File: src/rtl/tdc_enc_pkg.sv
// Shared definitions for the ring fine encoder: bubble-correction levels,
// level clamping and the width helper used for tap-index ports.
package tdc_enc_pkg;

    typedef enum logic [1:0] {
        LVL_NONE   = 2'd1,
        LVL_SINGLE = 2'd2,
        LVL_DOUBLE = 2'd3
    } lvl_e;

    // Out-of-range requests saturate to the nearest supported level.
    function automatic lvl_e clamp_level(input logic [2:0] lvl);
        lvl_e r;
        case (lvl)
            3'd0, 3'd1: r = LVL_NONE;
            3'd2:       r = LVL_SINGLE;
            default:    r = LVL_DOUBLE;
        endcase
        return r;
    endfunction

    function automatic int clog2(input int value);
        int r;
        r = 0;
        while ((1 << r) < value) r++;
        return r;
    endfunction

endpackage

File: src/rtl/tdc_ring_fine_encoder_if.sv
// Sample-in / result-out bundle of the ring fine encoder.
interface tdc_ring_fine_encoder_if
    import tdc_enc_pkg::*;
#(
    parameter int TAP_W = 32
);
    localparam int BIN_W = clog2(TAP_W);

    logic             valid_in;
    logic [TAP_W-1:0] code_in;
    logic [2:0]       level;
    logic             valid_out;
    logic [BIN_W-1:0] bin_out;
    logic             error_out;
    logic             bubble_out;

    modport master (
        output valid_in, code_in, level,
        input  valid_out, bin_out, error_out, bubble_out
    );

    modport slave (
        input  valid_in, code_in, level,
        output valid_out, bin_out, error_out, bubble_out
    );

endinterface

File: src/rtl/tdc_ring_edge_encode.sv
// Two-level one-hot to binary encoder for the ring edge vector; flags
// vectors that carry no edge or more than one edge.
module tdc_ring_edge_encode
    import tdc_enc_pkg::*;
#(
    parameter int TAP_W = 32,
    parameter int GRP_W = 8,
    localparam int BIN_W = clog2(TAP_W)
) (
    input  logic [TAP_W-1:0] edge_vec,
    output logic [BIN_W-1:0] index,
    output logic             error
);
    localparam int NGRP = TAP_W / GRP_W;

    logic [NGRP-1:0]  grp_hit;
    logic [NGRP-1:0]  grp_multi;
    logic             multi_grp;
    logic [BIN_W-1:0] grp_base;
    logic [GRP_W-1:0] sel;
    logic [BIN_W-1:0] lsb;

    // x & (x-1) is non-zero exactly when x has two or more bits set.
    for (genvar gi = 0; gi < NGRP; gi++) begin : g_grp
        logic [GRP_W-1:0] slice;
        assign slice         = edge_vec[gi*GRP_W +: GRP_W];
        assign grp_hit[gi]   = |slice;
        assign grp_multi[gi] = |(slice & (slice - GRP_W'(1)));
    end

    assign multi_grp = |(grp_hit & (grp_hit - NGRP'(1)));

    always_comb begin
        grp_base = '0;
        sel      = '0;
        for (int g = NGRP - 1; g >= 0; g--) begin
            if (grp_hit[g]) begin
                grp_base = BIN_W'(g * GRP_W);
                sel      = edge_vec[g*GRP_W +: GRP_W];
            end
        end
    end

    always_comb begin
        lsb = '0;
        for (int b = GRP_W - 1; b >= 0; b--) begin
            if (sel[b]) lsb = BIN_W'(b);
        end
    end

    assign error = ~(|grp_hit) | multi_grp | (|grp_multi);
    assign index = error ? '0 : (grp_base | lsb);

endmodule

File: src/rtl/tdc_ring_fine_encoder.sv
// Three-stage fine-phase encoder: capture, bubble fill + edge detect,
// encode. Also keeps a saturating count of invalid codes.
module tdc_ring_fine_encoder
    import tdc_enc_pkg::*;
#(
    parameter int TAP_W = 32,
    parameter int GRP_W = 8,
    parameter int CNT_W = 16
) (
    input  logic                  clk,
    input  logic                  rstn,
    input  logic                  cnt_clr,
    output logic [CNT_W-1:0]      err_count,
    tdc_ring_fine_encoder_if.slave bus
);
    localparam int BIN_W = clog2(TAP_W);
    localparam logic [CNT_W-1:0] CNT_MAX = '1;

    logic             s1_valid_reg;
    logic [TAP_W-1:0] s1_code_reg;
    logic [1:0]       s1_level_reg;

    logic             s2_valid_reg;
    logic [TAP_W-1:0] s2_edge_reg;
    logic             s2_bubble_reg;

    logic             s3_valid_reg;
    logic [BIN_W-1:0] s3_bin_reg;
    logic             s3_error_reg;
    logic             s3_bubble_reg;
    logic [CNT_W-1:0] err_count_reg;

    logic [TAP_W-1:0] single_fill;
    logic [TAP_W-1:0] double_pair;
    logic [TAP_W-1:0] double_fill;
    logic [TAP_W-1:0] filled;
    logic [TAP_W-1:0] edge_next;
    logic             bubble_next;
    logic [BIN_W-1:0] enc_index;
    logic             enc_error;

    always_ff @(posedge clk or negedge rstn) begin
        if (!rstn) begin
            s1_valid_reg <= 1'b0;
            s1_code_reg  <= '0;
            s1_level_reg <= '0;
        end else begin
            s1_valid_reg <= bus.valid_in;
            s1_code_reg  <= bus.code_in;
            s1_level_reg <= clamp_level(bus.level);
        end
    end

    // Fill terms look only at the captured raw code, never at each other,
    // so one pass is enough and the logic depth is fixed.
    for (genvar gi = 0; gi < TAP_W; gi++) begin : g_fill
        localparam int PREV  = (gi + TAP_W - 1) % TAP_W;
        localparam int NEXT  = (gi + 1) % TAP_W;
        localparam int NEXT2 = (gi + 2) % TAP_W;

        assign single_fill[gi] = ~s1_code_reg[gi] & s1_code_reg[PREV] & s1_code_reg[NEXT];
        assign double_pair[gi] = ~s1_code_reg[gi] & ~s1_code_reg[NEXT]
                               & s1_code_reg[PREV] & s1_code_reg[NEXT2];
        assign double_fill[gi] = double_pair[gi] | double_pair[PREV];
        assign edge_next[gi]   = filled[gi] & ~filled[PREV];
    end

    assign filled = s1_code_reg
                  | ((s1_level_reg >= LVL_SINGLE) ? single_fill : '0)
                  | ((s1_level_reg == LVL_DOUBLE) ? double_fill : '0);
    assign bubble_next = |(filled ^ s1_code_reg);

    always_ff @(posedge clk or negedge rstn) begin
        if (!rstn) begin
            s2_valid_reg  <= 1'b0;
            s2_edge_reg   <= '0;
            s2_bubble_reg <= 1'b0;
        end else begin
            s2_valid_reg  <= s1_valid_reg;
            s2_edge_reg   <= edge_next;
            s2_bubble_reg <= bubble_next;
        end
    end

    tdc_ring_edge_encode #(
        .TAP_W (TAP_W),
        .GRP_W (GRP_W)
    ) u_edge_encode (
        .edge_vec (s2_edge_reg),
        .index    (enc_index),
        .error    (enc_error)
    );

    // Result fields hold their last value across pipeline bubbles.
    always_ff @(posedge clk or negedge rstn) begin
        if (!rstn) begin
            s3_valid_reg  <= 1'b0;
            s3_bin_reg    <= '0;
            s3_error_reg  <= 1'b0;
            s3_bubble_reg <= 1'b0;
        end else begin
            s3_valid_reg <= s2_valid_reg;
            if (s2_valid_reg) begin
                s3_bin_reg    <= enc_index;
                s3_error_reg  <= enc_error;
                s3_bubble_reg <= s2_bubble_reg;
            end
        end
    end

    always_ff @(posedge clk or negedge rstn) begin
        if (!rstn) begin
            err_count_reg <= '0;
        end else if (cnt_clr) begin
            err_count_reg <= '0;
        end else if (s3_valid_reg && s3_error_reg && (err_count_reg != CNT_MAX)) begin
            err_count_reg <= err_count_reg + CNT_W'(1);
        end
    end

    assign bus.valid_out  = s3_valid_reg;
    assign bus.bin_out    = s3_bin_reg;
    assign bus.error_out  = s3_error_reg;
    assign bus.bubble_out = s3_bubble_reg;
    assign err_count      = err_count_reg;

endmodule

File: src/flat_wrapper.sv
// flat-port wrapper written by rule: the top's interface ports become plain ports
module tdc_ring_fine_encoder_flat import tdc_enc_pkg::*;
#(
    parameter int TAP_W = 32,
    parameter int GRP_W = 8,
    parameter int CNT_W = 16
)
  (clk, rstn, cnt_clr, err_count, bus_valid_in, bus_code_in, bus_level, bus_valid_out, bus_bin_out, bus_error_out, bus_bubble_out);
  tdc_ring_fine_encoder_if #(.TAP_W(TAP_W)) bus_i ();
  input  logic clk;
  input  logic rstn;
  input  logic cnt_clr;
  output logic [CNT_W-1:0] err_count;
  input wire logic [$bits(bus_i.valid_in)-1:0] bus_valid_in;
  input wire logic [$bits(bus_i.code_in)-1:0] bus_code_in;
  input wire logic [$bits(bus_i.level)-1:0] bus_level;
  output wire logic [$bits(bus_i.valid_out)-1:0] bus_valid_out;
  output wire logic [$bits(bus_i.bin_out)-1:0] bus_bin_out;
  output wire logic [$bits(bus_i.error_out)-1:0] bus_error_out;
  output wire logic [$bits(bus_i.bubble_out)-1:0] bus_bubble_out;
  assign bus_i.valid_in = bus_valid_in;
  assign bus_i.code_in = bus_code_in;
  assign bus_i.level = bus_level;
  assign bus_valid_out = bus_i.valid_out;
  assign bus_bin_out = bus_i.bin_out;
  assign bus_error_out = bus_i.error_out;
  assign bus_bubble_out = bus_i.bubble_out;
  tdc_ring_fine_encoder #(.TAP_W(TAP_W), .GRP_W(GRP_W), .CNT_W(CNT_W)) u_core (.clk(clk), .rstn(rstn), .cnt_clr(cnt_clr), .err_count(err_count), .bus(bus_i));
endmodule
File: config.mk
export PLATFORM = ihp-sg13g2
export DESIGN_NAME = tdc_ring_fine_encoder_flat
export DESIGN_NICKNAME = d
export VERILOG_FILES = /design/src/rtl/tdc_enc_pkg.sv /design/src/rtl/tdc_ring_fine_encoder_if.sv /design/src/rtl/tdc_ring_edge_encode.sv /design/src/rtl/tdc_ring_fine_encoder.sv /design/src/flat_wrapper.sv
export SDC_FILE = /design/constraint.sdc
export NUM_CORES = 1
export LEC_CHECK = 0
export BUFFER_PORTS_ARGS = -buffer_cell sg13g2_buf_2
export CORE_ASPECT_RATIO = 0.7
export CORE_UTILIZATION = 40
export CTS_CLUSTER_DIAMETER = 60
export DETAILED_ROUTE_END_ITERATION = 12
export GPL_TIMING_DRIVEN = 0
export MAX_ROUTING_LAYER = Metal4
export PLACE_DENSITY_LB_ADDON = 0.12
export SLEW_MARGIN = 20
export SYNTH_ARGS = -nofsm -noshare
export SYNTH_HDL_FRONTEND = slang
export SYNTH_SLANG_ARGS = --single-unit
File: constraint.sdc
create_clock -name clk -period 1.7 [get_ports clk]
set_input_delay 0.085 -clock clk [delete_from_list [all_inputs] [get_ports clk]]
set_output_delay 0.085 -clock clk [all_outputs]
set_load 0.1 [all_outputs]
==> metrics.md, run 1 <==
| Metric | Value |
|---|---|
| RSZ-0062 raised after global routing | `true` |
| N_taps | `0` |
| GRT Util Overall | `between 10% and 20%` |
| Pre-antenna DRT Iters | `8` |
| Placer congestion estimate | `~0.6` |
| Overall die height | `164 um` |
| Initial core utilization | `~41%` |
| Period utilization | `a little over nine tenths` |
| Kind of critical path | `reg -> reg` |
| CTS tree | `done` |
| Clk buf depth | `2` |
| Clock slew at reported path FFs | `0.03 ns` |
| Via density | `between 6 and 7` |
| Worst-margin pin slew | `0.313 ns` |
| Crit start category | `flop` |
| Global-route wire length before repair | `33100 um` |
| Worst-path cell chain | `or4_1 -> buf_4 -> or3_2 -> a221oi_1 -> nand4_1 -> nand3b_1 -> buf_1 -> nor3_2 -> a21o_1` |
| WL Metal4 | `905 um` |
| Hold Fails Final Rpt | `0` |
| Worst EP arrival | `roughly 1.8 ns` |
| TritonCTS Buffers | `17` |
| Synth Instances | `~600` |
| Slew Limit Fails | `0` |
| CTS Sinks | `93` |
| Vias | `~5100` |
| Sw Ratio | `18.8%` |
| Seq/Total Area, Yosys | `48.2%` |
| I/O pin cnt | `63` |
| Initial antenna violation count | `0` |
| Avg WL per Cell | `~27 um` |
| Number of H-tree levels | `4` |
| Max FO, Critical Path | `5` |
| # DRC | `0` |
| P&R area growth vs syn | `25.5%` |
| Total wire length | `between 20000 and 25000 um` |
| PnR worst setup slack | `~0.037 ns` |
| Die ar. | `around 36000 sq um` |
| Final ANT Viol Nets | `0` |
| Horiz. Die Dim | `approximately 220 um` |
| Core Box Area | `approximately 23000 sq um` |
| CP top delay family | `simple AND/OR/NAND/NOR gates` |
| Clk_skew | `0.00744 ns` |
| Hpwl dp | `roughly 17000 um` |
| Max-fanout violation count | `1` |
| CTS Root Cell | `buf_8` |
| Crit end category | `flop` |
| Internal | `4.76 mW` |
| Clock power frac | `between 30% and 40%` |
| Mapped Area | `between 9000 and 10000 sq um` |
| Synth unique cells | `35` |
| Hold crit path type | `in -> reg` |
| CP bufs+invs | `2` |
| Vias in the first global route | `approximately 5200` |
| Number of I/O port buffers | `slightly above 60` |
| Ys flop type | `dfrbpq_1` |
| Status | `complete, but fails checks` |
| Sequential Power Share | `between 50% and 60%` |
| Nets | `roughly 800` |
| Iter 0 DRT Violations | `between 300 and 400` |
| VDD IR max | `6.32 mV` |
| Grt ovf | `0` |
| CP max stage cell | `nand4_1` |
| Pwr dens | `approximately 490 nW/um^2` |
| Max_cap viols | `0` |
| Fin cells | `around 780` |
| Failing checks | `fanout limit` |
| Syn. warnings | `1` |
| Largest net degree at the start of global routing | `17` |
| Fin Setup TNS | `0 ns` |
| Post-Place Setup Slack | `-0.0797 ns` |
| Post-synthesis register bit count | `just over 90` |
| Inst Count DP | `711` |
| Wl on Metal2 | `9620 um` |
| Slew margin rel. | `87.5%` |
| Mapped Nets | `approximately 640` |
| Leak | `a little under 800 nW` |
| Worst skew pair latency | `approximately 0.30 ns` |
| Avg Cell Area, Syn | `roughly 16 sq um` |
| Switching power | `1.10 mW` |
| Metal3 routed WL | `10600 um` |
| Gate power share | `a little under an eighth` |
| Max Freq | `about 600 MHz` |
| Worst Path Required | `around 1.9 ns` |
| Row count | `33` |
| Tmin final | `between 1.5 and 2 ns` |
| Setup-failing EPs final | `0` |
| ANT cells | `0` |
| Share of layout cells above drive strength 1 | `14.9%` |
| Max stage delay on crit path | `0.21 ns` |
[placed cells by master, fill, tap and decap left out, types with 7 or more instances in the layout]
master / synthesis / routed
nor3_1: 40 / 40
and3_1: 10 / 10
a21oi_1: 34 / 34
nor2_1: 54 / 53
xor2_1: 7 / 7
and2_1: 16 / 16
buf_2: 0 / 68
a21o_1: 21 / 21
nand4_1: 7 / 7
buf_16: 1 / 17
a22oi_1: 42 / 42
nand3b_1: 8 / 8
nand2_1: 28 / 28
nand2b_1: 18 / 18
nand3_1: 27 / 27
a221oi_1: 9 / 9
nor2b_1: 15 / 15
buf_1: 43 / 99
nor4_1: 11 / 9
inv_1: 27 / 30
dfrbpq_1: 93 / 90
dlygate4sd3_1: 0 / 36
o21ai_1: 45 / 45
[logic make-up after synthesis]
group                     Yosys count  share of synthesized area (%)
buffers and inverters              80                           7.20
and+or+nand+nor                   260                           25.6
DFF                                93                           48.2
xor gates and xnor gates           13                           2.00
muxes                               2                          0.384
AOI/OAI and AO/OA                 151                           16.6
[stage by stage]
step,power [mW],hold slack (ns),instance area [sq um],util [%]
after floorplan,3.52,0.117,9450,-
after global placement,3.71,0.176,10000,43.7
after detailed placement,3.74,0.176,10400,45.3
after CTS,5.87,0.0147,11800,51.4
after global routing,6.04,0.0239,11900,51.8
final,5.86,0.0306,11900,51.8
[per-layer routing]
metal   part of all wire (%)  global-route usage [%]  vias up
Metal5                     0                       -        -
Metal4                   4.3                  0.0505        0
Metal3                    50                    14.4      207
Metal2                    46                    17.7     2348
Metal1                     -                       -     2535
[power by group through the flow]
stage | sequential [mW] | clock, mW | combinational, mW
after floorplan | 3.12 | 0 | 0.404
after global placement | 3.12 | 0 | 0.589
after detailed placement | 3.11 | 0 | 0.623
after CTS | 3.09 | 2.10 | 0.676
after global routing | 3.10 | 2.18 | 0.768
final | 3.09 | 2.07 | 0.705
[path summary, 6_finish.rpt]
kind | startpoint | to | slack [ns] | depth (start not counted)
max reg2reg | u_core.s2_edge_reg[0] | u_core.bus.bin_out[2] | 0.04 | 9
max | u_core.s2_edge_reg[0] | u_core.bus.bin_out[2] | 0.04 | 9
min reg2reg | u_core.s1_valid_reg | u_core.s2_valid_reg | 0.19 | 0
max in group asynchronous | rstn | u_core.s1_code_reg[20] | 0.91 | 4
min | cnt_clr | u_core.err_count[15] | 0.03 | 2
min in group asynchronous | rstn | u_core.s2_edge_reg[26] | 0.19 | 2
[timing repair]
| item | CTS | global route |
|---|---|---|
| setup endpoints to repair | 4 | 9 |
| endpoints found under the hold margin | 35 | 0 |
| setup buffers | 2 | 10 |
| hold buffers | 36 | 0 |
| resized for setup | 3 | 9 |
| pin swaps | 1 | 6 |
[cells in the mapped netlist, types with 2 or more instances]
| cell | count | area [sq um] |
|---|---|---|
| or2_1 | 6 | 54.4 |
| or2_2 | 4 | 43.5 |
| nand3_1 | 27 | 245 |
| buf_4 | 4 | 58.1 |
| and3_1 | 10 | 127 |
| xor2_1 | 7 | 102 |
| nand3b_1 | 8 | 102 |
| nand4_1 | 7 | 76.2 |
| nor3_1 | 40 | 363 |
| nand2b_1 | 18 | 163 |
| or4_1 | 2 | 29.0 |
| xnor2_1 | 6 | 87.1 |
| nand2_1 | 28 | 203 |
| or3_2 | 2 | 29.0 |
| and2_1 | 16 | 145 |
| a21o_1 | 21 | 267 |
| nor2_1 | 54 | 392 |
| a22oi_1 | 42 | 456 |
| a21oi_1 | 34 | 308 |
| o21ai_1 | 45 | 408 |
| a221oi_1 | 9 | 131 |
| mux2_1 | 2 | 36.3 |
| buf_1 | 43 | 312 |
| inv_1 | 27 | 147 |
| nor4_1 | 11 | 120 |
| nor4_2 | 2 | 43.5 |
| buf_8 | 5 | 118 |
| and4_1 | 3 | 43.5 |
| nor3_2 | 4 | 65.3 |
| nor2b_1 | 15 | 136 |
| dfrbpq_1 | 93 | 4560 |
[cell type report]
type	count	area [sq um]
Clock inverter	3	16.3
Timing Repair Buffer	160	1610
Multi-Input combinational cell	426	4230
Inverter	27	147
Sequential cell	93	4560
Clock buffer	17	749
Fill cell	1265	11000
Buffer	53	533
[worst reg2reg max path: cells and delay by family (launching register included)]
kind,cells,stage delay (ns)
and+or+nand+nor,5,0.85
AOI/OAI and AO/OA,2,0.31
DFF,1,0.19
buffers and inverters,2,0.19
No activity file was read; power rests on OpenSTA's default activity.
==> run 2: changes to the inputs <==
Settings changed: SETUP_SLACK_MARGIN set to 0.3.
==> run 2 against run 1 <==
  * The run still ends with fanout limit unresolved
  * Critical path depth unchanged
  * Sequential share of layout area decreased by 1.5 points
  * Sequential power about the same
  * Largest power group unchanged
  * Cell count increased by 3.2%
  * Wire length increased by 2.4%
  * Clock skew increased by 0.0017 ns
  * First-iteration DRC count increased by 17%
  * Final area increased by 4.8%
  * Via count increased by 2.3%
  * Critical endpoint is now u_core.bus.bin_out[0]
==> metrics.md, run 2 (synthesis gave the netlist of run 1 again) <==
| Metric | Value |
|---|---|
| Status | `complete, but fails checks` |
| Failing checks | `fanout limit` |
| Hold Fails Final Rpt | `0 (unchanged)` |
| RSZ-0062 raised after global routing | `true` |
| I/O pin cnt | `63 (unchanged)` |
| CP max stage cell | `or4_1` |
| TritonCTS Buffers | `17 (unchanged)` |
| Multi-input logic area | `4320 sq um (+1.9%)` |
| ANT cells | `0 (unchanged)` |
| Kind of critical path | `reg -> reg` |
| WL Metal4 | `1060 um (+17%)` |
| R2r endpoint | `u_core.bus.bin_out[0]` |
| Final ANT Viol Nets | `0 (unchanged)` |
| CTS tree | `done` |
| Overall die height | `164 um (unchanged)` |
| Initial core utilization | `41.3% (unchanged)` |
| Hpwl dp | `16200 um (-2.1%)` |
| VDD IR max | `17.7 mV (+180%)` |
| Max_cap viols | `0 (unchanged)` |
| Wl on Metal2 | `10100 um (+5.3%)` |
| Global-route wire length before repair | `32600 um (-1.5%)` |
| PnR worst setup slack | `0.106 ns (+0.0690 ns)` |
| Worst Path Required | `1.88 ns (about the same)` |
| Iter 0 DRT Violations | `449 (+17%)` |
| Nets | `830 (+1.6%)` |
| Gate power share | `12.6% (+0.6 points)` |
| Final Power | `6.01 mW (+2.6%)` |
| Hold crit path type | `in -> reg` |
| Post-Route Utilization | `54.3% (+2.5 points)` |
| CTS Sinks | `93 (unchanged)` |
| Slew margin rel. | `88.4% (+0.84 points)` |
| Register Area | `4590 sq um (+0.64%)` |
| Row count | `33 (unchanged)` |
| CP bufs+invs | `2 (unchanged)` |
| Avg WL per Cell | `26.9 um (-0.82%)` |
| Max-fanout violation count | `1 (unchanged)` |
| Hold path start | `cnt_clr` |
| Largest net degree at the start of global routing | `17 (unchanged)` |
| Sequential Power Share | `51.5% (-1.2 points)` |
| Sw Ratio | `18.8% (about the same)` |
| Top Metal Used | `Metal4` |
| Pre-antenna DRT Iters | `5 (-3)` |
| Post-Place Setup Slack | `-0.0286 ns (+0.0511 ns)` |
| Crit start category | `flop` |
| Via density | `6.48 (-0.90%)` |
| Clk_skew | `0.00918 ns (+0.00174 ns)` |
| Worst-margin pin slew | `0.292 ns (-0.0211 ns)` |
| Period utilization | `93.7% (-4.1 points)` |
| Max Freq | `628 MHz (+4.3%)` |
| Hold_ws | `0.0328 ns (+0.00228 ns)` |
| N_taps | `0 (unchanged)` |
| Pwr dens | `484 nW/um^2 (-2.1%)` |
| Slew Limit Fails | `0 (unchanged)` |
| Die ar. | `35800 sq um (unchanged)` |
| Clock power frac | `35.9% (+0.6 points)` |
| Vias | `5206 (+2.3%)` |
| Initial antenna violation count | `0 (unchanged)` |
| Internal | `4.89 mW (+2.6%)` |
| Crit end category | `flop` |
| Number of H-tree levels | `4 (unchanged)` |
| Most common cell after layout, fill and taps aside | `buf_1` |
| Core Box Area | `22900 sq um (unchanged)` |
| Worst Hold Depth | `2 (unchanged)` |
| Setup-failing EPs final | `0 (unchanged)` |
| # DRC | `0 (unchanged)` |
| CTS Root Cell | `buf_8` |
| GRT Util Overall | `11.0% (-0.072 points)` |
| Max stage delay on crit path | `0.22 ns (about the same)` |
| Clock slew at reported path FFs | `0.03 ns (about the same)` |
| Clk buf depth | `2 (unchanged)` |
| Horiz. Die Dim | `219 um (unchanged)` |
| Fillers | `1283 (+1.4%)` |
| Max FO, Critical Path | `3 (-2)` |
| Worst-path cell chain | `or4_1 -> buf_8 -> or3_2 -> a221oi_1 -> nand4_1 -> nand3b_1 -> buf_2 -> nor2_1 -> a21o_1` |
| Share of layout cells above drive strength 1 | `22.0% (+7.1 points)` |
| P&R area growth vs syn | `31.5%` |
| Tmin final | `1.59 ns (-0.0690 ns)` |
| Reg2Reg Setup Slack | `0.11 ns (+0.07 ns)` |
| Metal3 routed WL | `10400 um (-1.6%)` |
| Total wire length | `21600 um (+2.4%)` |
| Fin cells | `804 (+3.2%)` |
| Switching power | `1.13 mW (+2.5%)` |
| Vias in the first global route | `5090 (-2.6%)` |
| Leak | `741 nW (-4.5%)` |
| Number of I/O port buffers | `61 (unchanged)` |
| Reg2reg start | `u_core.s2_edge_reg[5]` |
| Worst skew pair latency | `0.30 ns (about the same)` |
| Hold EP | `u_core.err_count[15]` |
| Grt ovf | `0 (unchanged)` |
| Inst Count DP | `711 (unchanged)` |
| Most frequent cells in the layout | `buf_1 (90), buf_2 (81), dfrbpq_1 (74), nor2_1 (53), o21ai_1 (45)` |
| Worst EP arrival | `1.78 ns (-0.06 ns)` |
| R2r worst-path depth | `9 (unchanged)` |
| Placer congestion estimate | `0.612 (+2.1%)` |
| CP top delay family | `simple AND/OR/NAND/NOR gates` |
==> run 2: cell count changes in the layout (fill, tap and decap cells not counted), sizes merged <==
cell / before / now
buf: 194 / 219
==> run 2: area by class of cell <==
cell class	instances	share of cell area, %
Clock buffer	29	6.74
Sequential cell	93	37.0
Timing Repair Buffer	173	15.4
Multi-Input combinational cell	426	34.8
Buffer	53	4.78
Clock inverter	3	0.132
Inverter	27	1.23
==> run 2: stage by stage <==
stage / TNS, ns / area, sq um
5_1_grt: 0 / 12400
2_1_floorplan: 0 / 9480
3_3_place_gp: -0.0526 / 10000
3_5_place_dp: -0.0286 / 10400
6_report: 0 / 12400
4_1_cts: 0 / 12000
==> run 2: worst max-delay path by stage <==
stage / depth (start not counted) / startpoint / slack (ns) / endpoint
global route: 9 / u_core.s2_edge_reg[8] / 0.02 / u_core.bus.bin_out[0]
finish: 9 / u_core.s2_edge_reg[5] / 0.11 / u_core.bus.bin_out[0]
floorplan: 8 / u_core.s2_edge_reg[0] / 0.24 / u_core.bus.bin_out[2]
global placement: 8 / u_core.s2_edge_reg[4] / -0.03 / u_core.bus.bin_out[2]
CTS: 9 / u_core.s2_edge_reg[5] / 0.12 / u_core.bus.bin_out[0]
detailed placement: 8 / u_core.s1_level_reg[1] / -0.03 / u_core.s2_edge_reg[15]
==> run 2: power by group through the flow <==
stage	Clock, mW	Combinational (mW)	Sequential [mW]
floorplan	0	0.404	3.12
global placement	0	0.586	3.12
detailed placement	0	0.620	3.12
CTS	2.20	0.694	3.09
global route	2.28	0.821	3.10
finish	2.16	0.760	3.10
==> run 2: repair_timing <==
item / in CTS / in global routing
pin swaps: 6 / 26
setup endpoints to repair: 27 / 28
endpoints found under the hold margin: 35 / 0
setup buffers: 12 / 13
resized for setup: 28 / 63
hold buffers: 36 / 0
==> run 2: layer usage <==
layer	vias up	GRT usage, %
Metal5	-	-
Metal4	0	0.0631
Metal3	216	13.8
Metal2	2405	18.2
Metal1	2585	-
==> run 2: worst reg2reg max path, stage delays in order, from the launching register on <==
cell and delay [ns]:
dfrbpq_2 0.18, or4_1 0.22, buf_8 0.09, or3_2 0.18
a221oi_1 0.16, nand4_1 0.17, nand3b_1 0.20, buf_2 0.13
nor2_1 0.06, a21o_1 0.10
==> run 3: changes to the inputs <==
Settings changed: SETUP_SLACK_MARGIN 0.3 to 0.5, SYNTH_HIERARCHICAL set to 1.
==> run 3 against run 2 <==
  * The flow still finishes with violations (fanout limit)
  * Global-route usage rose by 1.8 points
  * Combinational power rose by 9.1%
  * Critical endpoint is now u_core/bus.bin_out[1]
  * Sequential power barely moved
  * Count of clock-buffer cells in the layout did not move
  * Final area rose by 5.0%
  * Area after synthesis rose by 0.42%
  * Die area rose by 0.34%
  * Critical path type unchanged
==> metrics.md, run 3 <==
| Metric | Value |
|---|---|
| Wl on Metal2 | `11500 um (+13%)` |
| Vias in the first global route | `5629 (+11%)` |
| Leak | `707 nW (-4.5%)` |
| Worst Hold Depth | `2 (unchanged)` |
| Metal3 routed WL | `11800 um (+13%)` |
| Avg WL per Cell | `28.5 um (+6.2%)` |
| ANT cells | `0 (unchanged)` |
| Top-count cell post-synth | `dfrbpq_1` |
| Pre-antenna DRT Iters | `5 (unchanged)` |
| I/O pin cnt | `63 (unchanged)` |
| Failing checks | `fanout limit` |
| Tmin final | `1.48 ns (-0.110 ns)` |
| Pwr dens | `469 nW/um^2 (-3.1%)` |
| Overall die height | `164 um (+0.17%)` |
| Max Freq | `674 MHz (+7.4%)` |
| Worst EP arrival | `1.66 ns (-0.12 ns)` |
| Total wire length | `24600 um (+14%)` |
| Yosys top cell area share | `48.0% (-0.20 points)` |
| Kind of critical path | `reg -> reg` |
| Slew margin rel. | `90.8% (+2.4 points)` |
| CTS tree | `done` |
| VDD IR max | `7.05 mV (-60%)` |
| Clock slew at reported path FFs | `0.03 ns (about the same)` |
| Iter 0 DRT Violations | `722 (+61%)` |
| Hold EP | `u_core/err_count[3]` |
| N_taps | `0 (unchanged)` |
| Max-fanout violation count | `1 (unchanged)` |
| Worst-path cell chain | `nor3_2 -> buf_2 -> nand2_1 -> a221oi_1 -> nand4_1 -> buf_2 -> nor4_2 -> nor2b_2 -> mux2_1` |
| CTS Sinks | `93 (unchanged)` |
| GRT Util Overall | `12.8% (+1.8 points)` |
| Number of I/O port buffers | `61 (unchanged)` |
| Setup-failing EPs final | `0 (unchanged)` |
| TritonCTS Buffers | `17 (unchanged)` |
| Initial antenna violation count | `0 (unchanged)` |
| Multi-input logic area | `4580 sq um (+6.1%)` |
| # DRC | `0 (unchanged)` |
| Max stage delay on crit path | `0.25 ns (+0.03 ns)` |
| Max FO, Critical Path | `5 (+2)` |
| CP most frequent cell | `buf_2` |
| Final Power | `6.12 mW (+1.8%)` |
| Number of H-tree levels | `4 (unchanged)` |
| Crit end category | `flop` |
| Synth unique cells | `33 (-5.7%)` |
| Final ANT Viol Nets | `0 (unchanged)` |
| Top cells by area, synth | `dfrbpq_1 (48%), a22oi_1 (6.3%), o21ai_1 (5.5%)` |
| Post-synthesis register bit count | `93 (unchanged)` |
| Status | `complete, but fails checks` |
| Vias | `5651 (+8.5%)` |
| Hold path start | `cnt_clr` |
| Synth Instances | `621 (+3.7%)` |
| Mapped Nets | `660 (+3.4%)` |
| Via density | `6.54 (+1.0%)` |
| Nets | `890 (+7.2%)` |
| Seq/Total Area, Yosys | `48.0% (-0.20 points)` |
| CP bufs+invs | `2 (unchanged)` |
| CTS Root Cell | `buf_8` |
| R2r worst-path depth | `9 (unchanged)` |
| Global-route wire length before repair | `38000 um (+17%)` |
| Register Area | `4620 sq um (+0.67%)` |
| Grt ovf | `0 (unchanged)` |
| Most common cell after layout, fill and taps aside | `buf_1` |
| Worst-margin pin slew | `0.231 ns (-0.0604 ns)` |
| WL Metal4 | `1390 um (+31%)` |
| Ys flop type | `dfrbpq_1` |
| Period utilization | `87.3% (-6.5 points)` |
| Initial core utilization | `41.5% (+0.17 points)` |
| Hpwl dp | `18400 um (+13%)` |
| Horiz. Die Dim | `219 um (+0.18%)` |
| P&R area growth vs syn | `37.5%` |
| Max_cap viols | `0 (unchanged)` |
| Top cell types by occurrence after synthesis | `dfrbpq_1 (93), nor2_1 (71), o21ai_1 (57), a22oi_1 (55), a21oi_1 (47)` |
| Worst Path Required | `1.88 ns (about the same)` |
| RSZ-0062 raised after global routing | `true` |
| Slew Limit Fails | `0 (unchanged)` |
| Row count | `33 (unchanged)` |
| CP top delay family | `simple AND/OR/NAND/NOR gates` |
| Reg2Reg Setup Slack | `0.22 ns (+0.11 ns)` |
| Share of layout cells above drive strength 1 | `25.5% (+3.4 points)` |
| Die ar. | `35900 sq um (+0.34%)` |
| Hold crit path type | `in -> reg` |
| Post-Route Utilization | `57.0% (+2.7 points)` |
| Avg Cell Area, Syn | `15.3 sq um (-3.1%)` |
| Reg2reg start | `u_core/s2_edge_reg[17]` |
| Placer congestion estimate | `0.650 (+6.1%)` |
| Syn. warnings | `5 (+4)` |
| Mapped Area | `9490 sq um (+0.42%)` |
| CP max stage cell | `a221oi_1` |
| Clk buf depth | `2 (unchanged)` |
| Clk_skew | `0.00896 ns (-0.000223 ns)` |
| Area leader, netlist | `dfrbpq_1` |
| Most frequent cells in the layout | `buf_1 (109), buf_2 (94), nor2_1 (64), o21ai_1 (57), dfrbpq_1 (57)` |
| Core Box Area | `22900 sq um (unchanged)` |
| Hold Fails Final Rpt | `0 (unchanged)` |
| Fin Setup TNS | `0 ns (unchanged)` |
| Largest net degree at the start of global routing | `17 (unchanged)` |
| R2r endpoint | `u_core/bus.bin_out[1]` |
| Fillers | `1251 (-2.5%)` |
| Crit start category | `flop` |
| Worst skew pair latency | `0.30 ns (about the same)` |
## run 3: how the worst max path moves through the flow
stage	endpoint	slack, ns	cells after the start	start
6_report	u_core/bus.bin_out[1]	0.22	9	u_core/s2_edge_reg[17]
5_1_grt	u_core/bus.bin_out[0]	0.13	9	u_core/s2_edge_reg[3]
4_1_cts	u_core/bus.bin_out[0]	0.27	9	u_core/s2_edge_reg[2]
3_3_place_gp	u_core/bus.bin_out[0]	0.11	8	u_core/s2_edge_reg[11]
3_5_place_dp	u_core/bus.bin_out[0]	0.07	8	u_core/s2_edge_reg[2]
2_1_floorplan	u_core/bus.bin_out[0]	0.33	8	u_core/s2_edge_reg[9]
## run 3: area by class of cell
class / count / share of cell area, %
sequential: 93 / 35.4
clock inverter: 3 / 0.125
inverter: 32 / 1.38
clock buffer: 29 / 6.41
multi-input combinational: 449 / 35.1
timing repair buffer: 211 / 17.9
buffer: 47 / 3.62
## run 3: stage by stage
stage          cell area [sq um]  instances  hold WS (ns)  setup slack (ns)
4_1_cts                    12700        844        0.0321             0.273
6_report                   13000        864        0.0669             0.217
3_3_place_gp               10100        682         0.176             0.105
5_1_grt                    13000        864        0.0567             0.130
3_5_place_dp               10500        738         0.176            0.0723
2_1_floorplan               9540        621         0.117             0.326
## run 3: kinds of logic (layout without fill, tap and decap cells)
group | count (synthesis) | after routing | share of synthesized area [%]
flip-flops | 93 | 93 | 48.0
AND/OR/NAND/NOR | 259 | 259 | 25.2
buffers and inverters | 79 | 322 | 5.49
XOR/XNOR | 11 | 11 | 1.68
AO/OA/AOI/OAI | 170 | 170 | 17.8
multiplexers | 9 | 9 | 1.72
## run 3: timing repair
action	4_1_cts	5_1_grt
hold buffers	36	0
pin swaps	32	22
setup buffers	38	20
gates resized for setup	100	39
endpoints found under the hold margin	35	0
setup endpoints to repair	31	30
## run 3: power by group
group / internal, mW / switching (mW)
clock: 1.49 / 0.680
sequential: 3.05 / 0.0658
combinational: 0.374 / 0.455
total: 4.92 / 1.20
## run 3: per-layer routing
metal	part of all wire, %	GRT usage [%]
Metal5	0	-
Metal3	48	16.0
Metal2	47	21.2
Metal4	5.6	0.176
## run 3: worst reg2reg max path: cells and delay by family (launching register included)
family	cells	stage delay [ns]
muxes	1	0.09
AOI/OAI and AO/OA	1	0.25
DFF	1	0.20
and+or+nand+nor	5	0.58
buffers and inverters	2	0.24
